`src/rtl/GNN_pkg.sv`:
```
// Shared GNN accelerator definitions: global sizing defaults and the
// state type of the vertex fire sequencer.
package GNN_pkg;

  localparam int Max_FV_num  = 16;
  localparam int Mult_per_PE = 2;
  localparam int Num_Edge_PE = 4;

  typedef enum logic [2:0] {
    IDLE,
    ISSUE,
    DRAIN,
    CMPL,
    WAIT_BUF
  } vfs_state_t;

endpackage

```
`src/rtl/vertex_fire_sequencer.sv`:
```
// Walks the Vertex RS across a feature vector in MULT_PER_PE-wide chunks after a fire,
// paced by PE back-pressure, then pulses complete and waits for the Vertex buffer to drain.
module vertex_fire_sequencer
  import GNN_pkg::*;
#(
  parameter int MAX_FV_NUM  = Max_FV_num,
  parameter int MULT_PER_PE = Mult_per_PE
) (
  input  logic                          clk,
  input  logic                          reset,
  input  logic                          fire,
  input  logic [$clog2(MAX_FV_NUM):0]   fv_num,
  input  logic                          pe_ready,
  input  logic                          Vertex_buf_idle,
  output logic [$clog2(MAX_FV_NUM)-1:0] start_idx,
  output logic                          pe_valid,
  output logic                          last_chunk,
  output logic                          complete,
  output logic                          busy,
  output logic                          seq_err
);

  localparam int FW = $clog2(MAX_FV_NUM) + 1;
  localparam int IW = FW - 1;
  localparam logic [FW-1:0] MULT_W     = FW'(MULT_PER_PE);
  localparam logic [FW-1:0] MAX_W      = FW'(MAX_FV_NUM);
  localparam logic [FW-1:0] ROUND_ADD  = FW'(MULT_PER_PE - 1);
  localparam logic [FW-1:0] ROUND_MASK = ~ROUND_ADD;

  vfs_state_t    state_q, state_d;
  logic [IW-1:0] start_idx_q, start_idx_d;
  logic [FW-1:0] fv_eff_q, fv_eff_d;
  logic          pe_valid_q, pe_valid_d;
  logic          last_chunk_q, last_chunk_d;
  logic          seq_err_q, seq_err_d;

  logic [FW-1:0] next_sum;
  logic [FW-1:0] fv_round;
  logic          issue;
  logic          is_last;

  always_comb begin
    // The sum is one bit wider than start_idx so the last-chunk compare never wraps.
    next_sum = {1'b0, start_idx_q} + MULT_W;
    fv_round = (fv_num + ROUND_ADD) & ROUND_MASK;
    issue    = (state_q == ISSUE) && pe_ready;
    is_last  = (next_sum >= fv_eff_q);

    state_d      = state_q;
    start_idx_d  = start_idx_q;
    fv_eff_d     = fv_eff_q;
    pe_valid_d   = issue;
    last_chunk_d = issue && is_last;
    seq_err_d    = seq_err_q;

    if (fire && (state_q != IDLE)) begin
      seq_err_d = 1'b1;
    end

    case (state_q)
      IDLE: begin
        start_idx_d = '0;
        if (fire) begin
          state_d = ISSUE;
          if (fv_num == '0) begin
            fv_eff_d  = MULT_W;
            seq_err_d = 1'b1;
          end else if (fv_num > MAX_W) begin
            fv_eff_d  = MAX_W;
            seq_err_d = 1'b1;
          end else begin
            fv_eff_d = fv_round;
            if (fv_round != fv_num) begin
              seq_err_d = 1'b1;
            end
          end
        end
      end
      ISSUE: begin
        if (issue) begin
          if (is_last) begin
            state_d = DRAIN;
          end else begin
            start_idx_d = next_sum[IW-1:0];
          end
        end
      end
      DRAIN: begin
        state_d = CMPL;
      end
      CMPL: begin
        state_d     = WAIT_BUF;
        start_idx_d = '0;
      end
      WAIT_BUF: begin
        start_idx_d = '0;
        if (Vertex_buf_idle) begin
          state_d = IDLE;
        end
      end
      default: begin
        state_d     = IDLE;
        start_idx_d = '0;
      end
    endcase
  end

  always_ff @(posedge clk or posedge reset) begin
    if (reset) begin
      state_q      <= IDLE;
      start_idx_q  <= '0;
      fv_eff_q     <= '0;
      pe_valid_q   <= 1'b0;
      last_chunk_q <= 1'b0;
      seq_err_q    <= 1'b0;
    end else begin
      state_q      <= state_d;
      start_idx_q  <= start_idx_d;
      fv_eff_q     <= fv_eff_d;
      pe_valid_q   <= pe_valid_d;
      last_chunk_q <= last_chunk_d;
      seq_err_q    <= seq_err_d;
    end
  end

  assign start_idx  = start_idx_q;
  assign pe_valid   = pe_valid_q;
  assign last_chunk = last_chunk_q;
  assign complete   = (state_q == CMPL);
  assign busy       = (state_q != IDLE);
  assign seq_err    = seq_err_q;

endmodule

```
`config.mk`:
```
export PLATFORM = ihp-sg13g2
export DESIGN_NAME = vertex_fire_sequencer
export DESIGN_NICKNAME = d
export VERILOG_FILES = /design/src/rtl/GNN_pkg.sv /design/src/rtl/vertex_fire_sequencer.sv
export SDC_FILE = /design/constraint.sdc
export NUM_CORES = 1
export LEC_CHECK = 0
export BUFFER_PORTS_ARGS = -buffer_cell sg13g2_buf_2
export CAP_MARGIN = 25
export CORE_AREA = 24 24 87 90
export DETAILED_ROUTE_END_ITERATION = 8
export DIE_AREA = 0 0 111 114
export PLACE_DENSITY = 0.67
export SYNTH_ARGS = -nofsm -noshare
export SYNTH_HDL_FRONTEND = slang
export SYNTH_SLANG_ARGS = --single-unit
```
`constraint.sdc`:
```
create_clock -name clk -period 1.4 [get_ports clk]
set_clock_uncertainty 0.2 [all_clocks]
set_input_delay 0.21 -clock clk [delete_from_list [all_inputs] [get_ports clk]]
set_output_delay 0.21 -clock clk [all_outputs]
set_load 0.02 [all_outputs]
```
==> metrics.yaml, run 1 <==
cp_cell_sequence: "nand2b_2 -> nand3b_1 -> nor3_2 -> a22oi_1 -> a21o_1 -> o21ai_1"
die_x_um: 111
tightest_slew_ps: 230
setup_viol: 0
dpl.cell_count: 106
p_leak_uw: 0.145
hold_buffers: 0
placed_area_um2: 1490
drv_cap: 0
clk_pin_slew_worst_paths_ps: 70
min_path_type: "input pin to register"
nWellTaps: 0
ff2ff_path_depth: 6
postSynthCellCount: 87
worstSkewPairLatency_ps: 170
port-buffer-count: 17
tns_ps: 0
route.detailed.drc: 0
yosys_warnings: 1
cp_slowest_cell: "dfrbpq_2"
path_delay_family: "simple AND/OR/NAND/NOR gates"
finalInstanceArea_um2: 1560
crit_cells: 6
syn_nets: 97
endpoint_kind: "register"
cts_tree: "built"
finalHoldViolations: 0
synth_cell_types: 23
rows: 16
firstDrtPassIters: 4
vias: 628
place.gp.congestion: 0.499
required_ps: 1250
cp-start-kind: "register"
overflow: 0
antenna_found_initial: 0
grt_usage_pct: 2.75
fp.dieArea_um2: 12700
ios: 19
drive_above_1_share_pct: 26.1
finalCritPeriodShare_pct: 91.4
grt_pass1_wl_um: 3740
whs_path_depth: 2
layout_common_cells: "buf_2, dfrbpq_1, inv_1"
worst-setup-path-type: "register to register"
grt_pass1_vias: 640
cts_root_buffer: "buf_2"
max_clock_freq_mhz: 782
wl_um: 2430
cts_buffer_depth: 2
crit_arrival_ps: 1120
n_fill_cell: 252
instances_no_fill: 111
status: "finished clean"
synth_seq_cells: 13
slew_headroom_pct: 90.8
wl_per_cell_um: 21.9
ir_worst_vdd_mv: 5.32
final_common_cell: "buf_2"
yosysSeqAreaShare_pct: 48.1
dp.final_hpwl_um: 2000
core_area_um2: 3800
syn_area_um2: 1320
power.density_nw_per_um2: 840
start_util_pct: 34.8
cts_buffers: 3
fp.dieH_um: 114
rsz0062_at_grt: "no"
drt_iter0_markers: 54
fanout_violations: 0
fin_nets: 122
final_antenna_net_count: 0
worstPathMaxFanout: 6
fin_crit_ps: 1280
worst-path-buf-inv: 0
clkSinkCount: 13
grt_start_max_net_pins: 9
viasPerCell: 5.66
cp_slowest_stage_delay_ps: 220
htree_levels: 1
diodes: 0
area_growth_syn_to_layout_pct: 18.0
syn_area_per_cell_um2: 15.2
drv_slew: 0
-- final cells by class --
type,count,area (um^2),share of cell area [%]
clock buffer,3,27.2,1.74
clock inverter,1,5.44,0.349
inverter,8,43.5,2.79
multi-input combinational,64,653,41.9
sequential,13,639,40.9
tie,1,7.26,0.465
timing repair buffer,21,185,11.9
-- state kept, by name, summed over array words and instances (netlist names) --
name,count
fv_eff_q,4
last_chunk,1
pe_valid,1
seq_err,1
start_idx,3
state_q,3
-- final timing paths --
path | startpoint | endpoint | slack [ps]
max in group asynchronous | reset | pe_valid | 660
min in group asynchronous | reset | seq_err | 140
worst min register to register | seq_err | seq_err | 100
worst max-delay path | state_q[1] | start_idx[2] | 120
worst max register to register | state_q[1] | start_idx[2] | 120
worst min-delay path | fire | seq_err | 40
-- report_power, final --
| group | total (uW) | internal (uW) | switching, uW |
|---|---|---|---|
| combinational | 444 | 203 | 241 |
| sequential | 749 | 677 | 72.4 |
| clock | 117 | 45.2 | 72.1 |
-- per-stage QoR --
step	util (%)	hold WS, ps	power, uW	worst slack (ps)
floorplan	-	64.0	1050	204
global placement	39.3	77.7	1170	123
detailed placement	39.3	75.6	1180	104
CTS	40.1	32.8	1300	76.7
global route	41.0	29.6	1400	2.31
finish	41.0	40.2	1310	121
-- logic make-up (layout without fill, tap and decap cells) --
family / Yosys count / after routing / share of synthesized area (%)
simple gates: 41 / 41 / 28.3
compound gates: 19 / 19 / 14.8
flops: 13 / 13 / 48.1
buf+inv: 9 / 33 / 3.84
xor+xnor: 4 / 4 / 4.39
other cells: 1 / 1 / 0.549
-- synth_stat cells (all sizes together) --
cell type / count / area [um^2]
a21o: 6 / 76.2
a21oi: 5 / 45.4
a22oi: 1 / 10.8
and2: 3 / 27.2
and3: 1 / 12.7
buf: 1 / 7.26
dfrbpq: 13 / 637
inv: 8 / 43.5
nand2: 8 / 65.3
nand2b: 5 / 50.8
nand3: 2 / 18.1
nand3b: 2 / 25.4
nor2: 6 / 43.5
nor2b: 1 / 9.07
nor3: 9 / 81.6
nor4: 2 / 21.8
o21ai: 7 / 63.5
or2: 2 / 18.1
tielo: 1 / 7.26
xnor2: 3 / 43.5
xor2: 1 / 14.5
-- routing by layer --
metal	share of wire, %	wire [um]	track usage (%)
Metal2	51	1250	6.71
Metal3	47	1150	4.58
Metal4	1.4	35	0
Metal5	0	0	0
-- timing repair --
action / 4_1_cts / 5_1_grt
hold endpoints to repair: 0 / 0
setup buffers: 0 / 1
endpoints found under the setup margin: 0 / 3
resized for setup: 0 / 5
No activity file was read; power rests on OpenSTA's default activity.
==> inputs of run 2 (changes only) <==
CTS_CLUSTER_SIZE = 6   (was not set)
PLACE_DENSITY = not set   (was 0.67)
==> run 2 against run 1 <==
  * Non-clock buffer count is 1 lower
  * Final area is 1.7% lower
  * Flip-flop and latch count unchanged
  * Power shrank 2.4%
  * Setup slack gained 12 ps
  * Critical path type unchanged
==> metrics.yaml, run 2 (synthesized netlist as in run 1, its figures left out) <==
cts_buffer_depth: 2  # unchanged
drv_slew: 0  # unchanged
wl_per_cell_um: 21.6  # -1.4%
place.gp.congestion: 0.501  # +0.52%
tightest_slew_ps: 231  # +0.876 ps
r2r_slack_ps: 130  # about the same
finalHoldViolations: 0  # unchanged
timing.rr.end: "start_idx[2]"
ir_worst_vdd_mv: 3.92  # -26%
max_clock_freq_mhz: 789  # +0.93%
whs_path_depth: 3  # +1
core_area_um2: 3800  # unchanged
area_growth_syn_to_layout_pct: 15.9
fin_crit_ps: 1270  # -11.8 ps
fp.dieH_um: 114  # unchanged
rr_startpoint: "state_q[1]"
wl_um: 2380  # -2.3%
worst-setup-path-type: "register to register"
min_path_type: "input pin to register"
overflow: 0  # unchanged
fin_nets: 121  # -0.82%
finalCritPeriodShare_pct: 90.5  # -0.84 points
drt_iter0_markers: 54  # unchanged
p_clk_share_pct: 8.9  # about the same
cts_buffers: 3  # unchanged
grt_pass1_vias: 665  # +3.9%
dp.final_hpwl_um: 2020  # +0.99%
status: "finished clean"
endpoint_kind: "register"
vias: 623  # -0.80%
cts_tree: "built"
dpl.cell_count: 106  # unchanged
ctsResizeCount: 0  # unchanged
diodes: 0  # unchanged
p_leak_uw: 0.146  # +0.76%
min_from: "pe_ready"
place_ws_ps: 140  # +36.7 ps
final_antenna_net_count: 0  # unchanged
rows: 16  # unchanged
setup_ws_ps: 133  # +11.8 ps
holdWs_ps: 41.7  # +1.47 ps
drv_cap: 0  # unchanged
cts_root_buffer: "buf_2"
rsz0062_at_grt: "no"
switching_share_pct: 28.7  # -0.70 points
hold_buffers: 0  # unchanged
instances_no_fill: 110  # -0.90%
crit_arrival_ps: 1110  # about the same
grt_pass1_wl_um: 3970  # +6.4%
power.density_nw_per_um2: 834  # -0.66%
seq_power_share_pct: 58.1  # +0.9 points
combPwrFrac_pct: 33.0  # -0.9 points
cts_setup_buffers: 0  # unchanged
port-buffer-count: 17  # unchanged
p_switching_uw: 367  # -4.7%
route.detailed.drc: 0  # unchanged
grt_start_max_net_pins: 9  # unchanged
min_to: "pe_valid"
layout_common_cells: "buf_2, dfrbpq_1, inv_1"
clk_pin_slew_worst_paths_ps: 70  # about the same
slew_headroom_pct: 90.8  # about the same
cp-start-kind: "register"
firstDrtPassIters: 4  # unchanged
viasPerCell: 5.66  # +0.11%
fanout_violations: 0  # unchanged
tns_ps: 0  # unchanged
htree_levels: 1  # unchanged
nWellTaps: 0  # unchanged
drive_above_1_share_pct: 22.7  # -3.4 points
worstSkewPairLatency_ps: 170  # about the same
final_common_cell: "buf_2"
grt_usage_pct: 2.88  # +0.12 points
power.internal_uw: 912  # -1.4%
fp.dieArea_um2: 12700  # unchanged
clkSinkCount: 13  # unchanged
regMostFlops: "fv_eff_q"
start_util_pct: 34.8  # unchanged
critical_path.startpoint: "state_q[1]"
setup_viol: 0  # unchanged
ff2ff_path_depth: 6  # unchanged
ios: 19  # unchanged
die_x_um: 111  # unchanged
worstPathMaxFanout: 6  # unchanged
largest_reg_flops: 4  # unchanged
required_ps: 1240  # about the same
antenna_found_initial: 0  # unchanged
run 2: power by group through the flow:
stage	logic, uW	clock network (uW)	registers [uW]
6_report	422	114	743
3_3_place_gp	420	0	752
3_5_place_dp	430	0	755
2_1_floorplan	285	0	760
5_1_grt	489	137	755
4_1_cts	432	119	743
run 2: how the worst max path moves through the flow:
stage | end | slack [ps] | cells past startpoint
floorplan | start_idx[1] | 200 | 6
global placement | start_idx[2] | 140 | 6
detailed placement | start_idx[1] | 140 | 6
CTS | start_idx[1] | 100 | 6
global route | start_idx[1] | 5 | 6
finish | start_idx[2] | 130 | 6
run 2: metal layers:
| metal | up-vias | share of wire (%) | wire length [um] | GRT usage (%) |
|---|---|---|---|---|
| Metal5 | - | 0 | 0 | 0 |
| Metal4 | 0 | 2.1 | 49 | 0 |
| Metal2 | 261 | 51 | 1210 | 7.02 |
| Metal3 | 11 | 47 | 1120 | 4.77 |
| Metal1 | 351 | - | - | - |
run 2: layout make-up:
class / instances / area (um^2)
inverter: 8 / 43.5
fill: 251 / 2270
tie: 1 / 7.26
multi-input combinational: 64 / 635
clock inverter: 1 / 5.44
sequential: 13 / 637
timing repair buffer: 20 / 178
clock buffer: 3 / 27.2
run 2: stage by stage:
step                area (um^2)  utilization, %  total power, uW
floorplan                  1320               -             1050
global placement           1490            39.3             1170
detailed placement         1490            39.3             1180
CTS                        1530            40.1             1290
global route               1530            40.3             1380
finish                     1530            40.3             1280
run 2: critical path, cell delays in order (launching register included):
cell	delay, ps
dfrbpq_1	230
nand2b_2	130
nand3b_1	150
nor3_1	140
a22oi_1	130
a21o_1	140
o21ai_1	30
==> inputs of run 3 (changes only) <==
ABC_AREA = 1   (was not set)
==> run 3 against run 2 <==
  * Register-to-register slack got worse by 40 ps
  * Wire length up 4.9%
  * Non-clock buffer count shrank 1
  * Final cell count grew 6.4%
  * Critical path depth increased by 1
  * Final area increased by 0.12%
  * Die area unchanged
  * Combinational power rose by 2%
  * Sequential power grew 0.7%
  * Core utilization about the same
  * Critical path type unchanged
  * Critical endpoint is now start_idx[3]
  * Largest power group unchanged
==> metrics.yaml, run 3 <==
status: "finished clean"
dpl.cell_count: 112  # +5.7%
antenna_found_initial: 0  # unchanged
tns_ps: 0  # unchanged
max_clock_freq_mhz: 766  # -3.0%
timing.rr.end: "start_idx[3]"
worstPathMaxFanout: 7  # +1
endpoint_kind: "register"
placed_area_um2: 1490  # -0.24%
min_path_type: "input pin to register"
n_fill_cell: 258  # +2.8%
slew_headroom_pct: 90.9  # about the same
crit_arrival_ps: 1140  # +30 ps
fin_crit_ps: 1310  # +39.0 ps
cts_buffers: 3  # unchanged
synth_cell_types: 24  # +4.3%
synth-main-ff-cell: "dfrbpq_1"
place.gp.congestion: 0.510  # +1.7%
tightest_slew_ps: 229  # -1.92 ps
worst-setup-path-type: "register to register"
ir_worst_vdd_mv: 4.42  # +13%
p_leak_uw: 0.146  # about the same
overflow: 0  # unchanged
firstDrtPassIters: 4  # unchanged
finalHoldViolations: 0  # unchanged
yosysSeqAreaShare_pct: 47.8  # -0.39 points
wl_metal3_um: 998  # -11%
start_util_pct: 35.1  # +0.29 points
synth.area.top_cells: "dfrbpq_1, o21ai_1, inv_1, nand2_2, nand2_1"
wl_per_cell_um: 21.3  # -1.4%
cts_buffer_depth: 2  # unchanged
final_antenna_net_count: 0  # unchanged
synth_most_common_cell: "inv_1"
r2r_slack_ps: 90  # -40 ps
power.density_nw_per_um2: 845  # +1.2%
cts_root_buffer: "buf_2"
rsz0062_at_grt: "no"
ff2ff_path_depth: 7  # +1
viasPerCell: 5.37  # -5.2%
largest_reg_flops: 4  # unchanged
area_growth_syn_to_layout_pct: 15.1
drt-metal2-wl_um: 1410  # +16%
finalPower_uw: 1300  # +1.4%
clk_pin_slew_worst_paths_ps: 80  # about the same
rows: 16  # unchanged
clkSinkCount: 13  # unchanged
ios: 19  # unchanged
synthTopCellsByCount: "inv_1, dfrbpq_1, o21ai_1, nand2_1"
route.detailed.drc: 0  # unchanged
port-buffer-count: 17  # unchanged
postSynthCellCount: 95  # +9.2%
grt_pass1_vias: 614  # -7.7%
fp.dieArea_um2: 12700  # unchanged
wl_metal4_um: 91  # +86%
synth_top_area_share_pct: 47.8  # -0.39 points
regMostFlops: "fv_eff_q"
cts_tree: "built"
yosys_warnings: 1  # unchanged
layout_common_cells: "buf_2, inv_1, o21ai_1, dfrbpq_1, nand2_1"
drive_above_1_share_pct: 31.6  # +8.9 points
fin_nets: 128  # +5.8%
setup_viol: 0  # unchanged
cp_cell_sequence: "nand3_1 -> buf_2 -> nand3_1 -> nand2_2 -> nand2_2 -> nand3_1 -> o21ai_1"
whs_path_depth: 2  # -1
cp_slowest_stage_delay_ps: 250  # +20 ps
fp.dieH_um: 114  # unchanged
cp-start-kind: "register"
synth_seq_cells: 13  # unchanged
instances_no_fill: 117  # +6.4%
postLayoutCoreUtil_pct: 40.4  # +0.048 points
required_ps: 1230  # about the same
syn_area_per_cell_um2: 14.0  # -7.7%
hold_buffers: 0  # unchanged
min_to: "pe_valid"
fanout_violations: 0  # unchanged
min_from: "pe_ready"
crit_top_cell: "nand3_1"
dp.final_hpwl_um: 2020  # -0.38%
die_x_um: 111  # unchanged
grt_pass1_wl_um: 3930  # -1.1%
syn_area_um2: 1330  # +0.82%
drt_iter0_markers: 91  # +69%
wl_um: 2500  # +4.9%
rr_startpoint: "start_idx[1]"
drv_slew: 0  # unchanged
synth_area_leader_cell: "dfrbpq_1"
nWellTaps: 0  # unchanged
worstSkewPairLatency_ps: 170  # about the same
finalCritPeriodShare_pct: 93.3  # +2.8 points
vias: 628  # +0.80%
final_common_cell: "buf_2"
drv_cap: 0  # unchanged
cp_slowest_cell: "dfrbpq_2"
finalInstanceArea_um2: 1530  # +0.12%
grt_usage_pct: 2.93  # +0.049 points
syn_nets: 105  # +8.2%
grt_start_max_net_pins: 9  # unchanged
diodes: 0  # unchanged
htree_levels: 1  # unchanged
core_area_um2: 3800  # unchanged
## run 3: cell types whose count changed after synthesis, sizes merged, moves of 4 or more
| cell | before | now |
|---|---|---|
| a21o | 6 | 1 |
| inv | 8 | 19 |
| nand2 | 8 | 18 |
| nand2b | 5 | 1 |
| nand3 | 2 | 8 |
| nor3 | 9 | 2 |
| o21ai | 7 | 11 |
## run 3: stage by stage
| step | hold WS, ps | setup slack (ps) |
|---|---|---|
| after floorplan | 77.1 | 181 |
| after global placement | 72.3 | 186 |
| after detailed placement | 75.4 | 75.4 |
| after CTS | 8.07 | 31.3 |
| after global routing | 3.49 | 19.2 |
| final | 20.0 | 93.8 |
## run 3: worst max-delay path, delay by kind of cell (launching register included)
family | cells | cell delay, ps
buffers and inverters | 1 | 100
and+or+nand+nor | 5 | 460
AOI/OAI and AO/OA | 1 | 150
DFF | 1 | 250
## run 3: how the worst max path moves through the flow
| stage | end | slack [ps] | start | cells after the start |
|---|---|---|---|---|
| floorplan | state_q[2] | 180 | start_idx[1] | 11 |
| global placement | state_q[1] | 190 | start_idx[1] | 10 |
| detailed placement | start_idx[3] | 80 | start_idx[1] | 6 |
| CTS | start_idx[3] | 30 | start_idx[1] | 6 |
| global route | start_idx[3] | 20 | start_idx[1] | 7 |
| finish | start_idx[3] | 90 | start_idx[1] | 7 |
## run 3: power by group
| part | total, uW | switching (uW) | internal (uW) |
|---|---|---|---|
| clock network | 119 | 73.3 | 45.2 |
| registers | 748 | 70.8 | 677 |
| logic | 430 | 270 | 161 |
| total | 1300 | 414 | 882 |
## run 3: routing by layer
layer,up-vias,share of wire (%),global-route usage [%]
Metal1,353,-,-
Metal2,263,56,7.98
Metal3,12,40,4.23
Metal4,0,3.6,0
Metal5,-,0,0
## run 3: layout make-up
class / instances / area, um^2 / share of cell area (%)
Clock buffer: 3 / 27.2 / 1.77
Sequential cell: 13 / 640 / 41.7
Clock inverter: 1 / 5.44 / 0.355
Timing Repair Buffer: 19 / 172 / 11.2
Multi-Input combinational cell: 61 / 577 / 37.6
Inverter: 19 / 105 / 6.86
Tie cell: 1 / 7.26 / 0.473
## run 3: kinds of logic after synthesis
group / Yosys count / share of synthesized area (%)
simple gates: 44 / 30.2
buf+inv: 20 / 8.44
compound gates: 15 / 10.9
flops: 13 / 47.8
xor+xnor: 2 / 2.18
other cells: 1 / 0.544
## run 3: timing repair
action,in CTS,in global routing
setup endpoints to repair,0,5
setup buffers,0,1
endpoints found under the hold margin,0,0
gates resized for setup,0,2
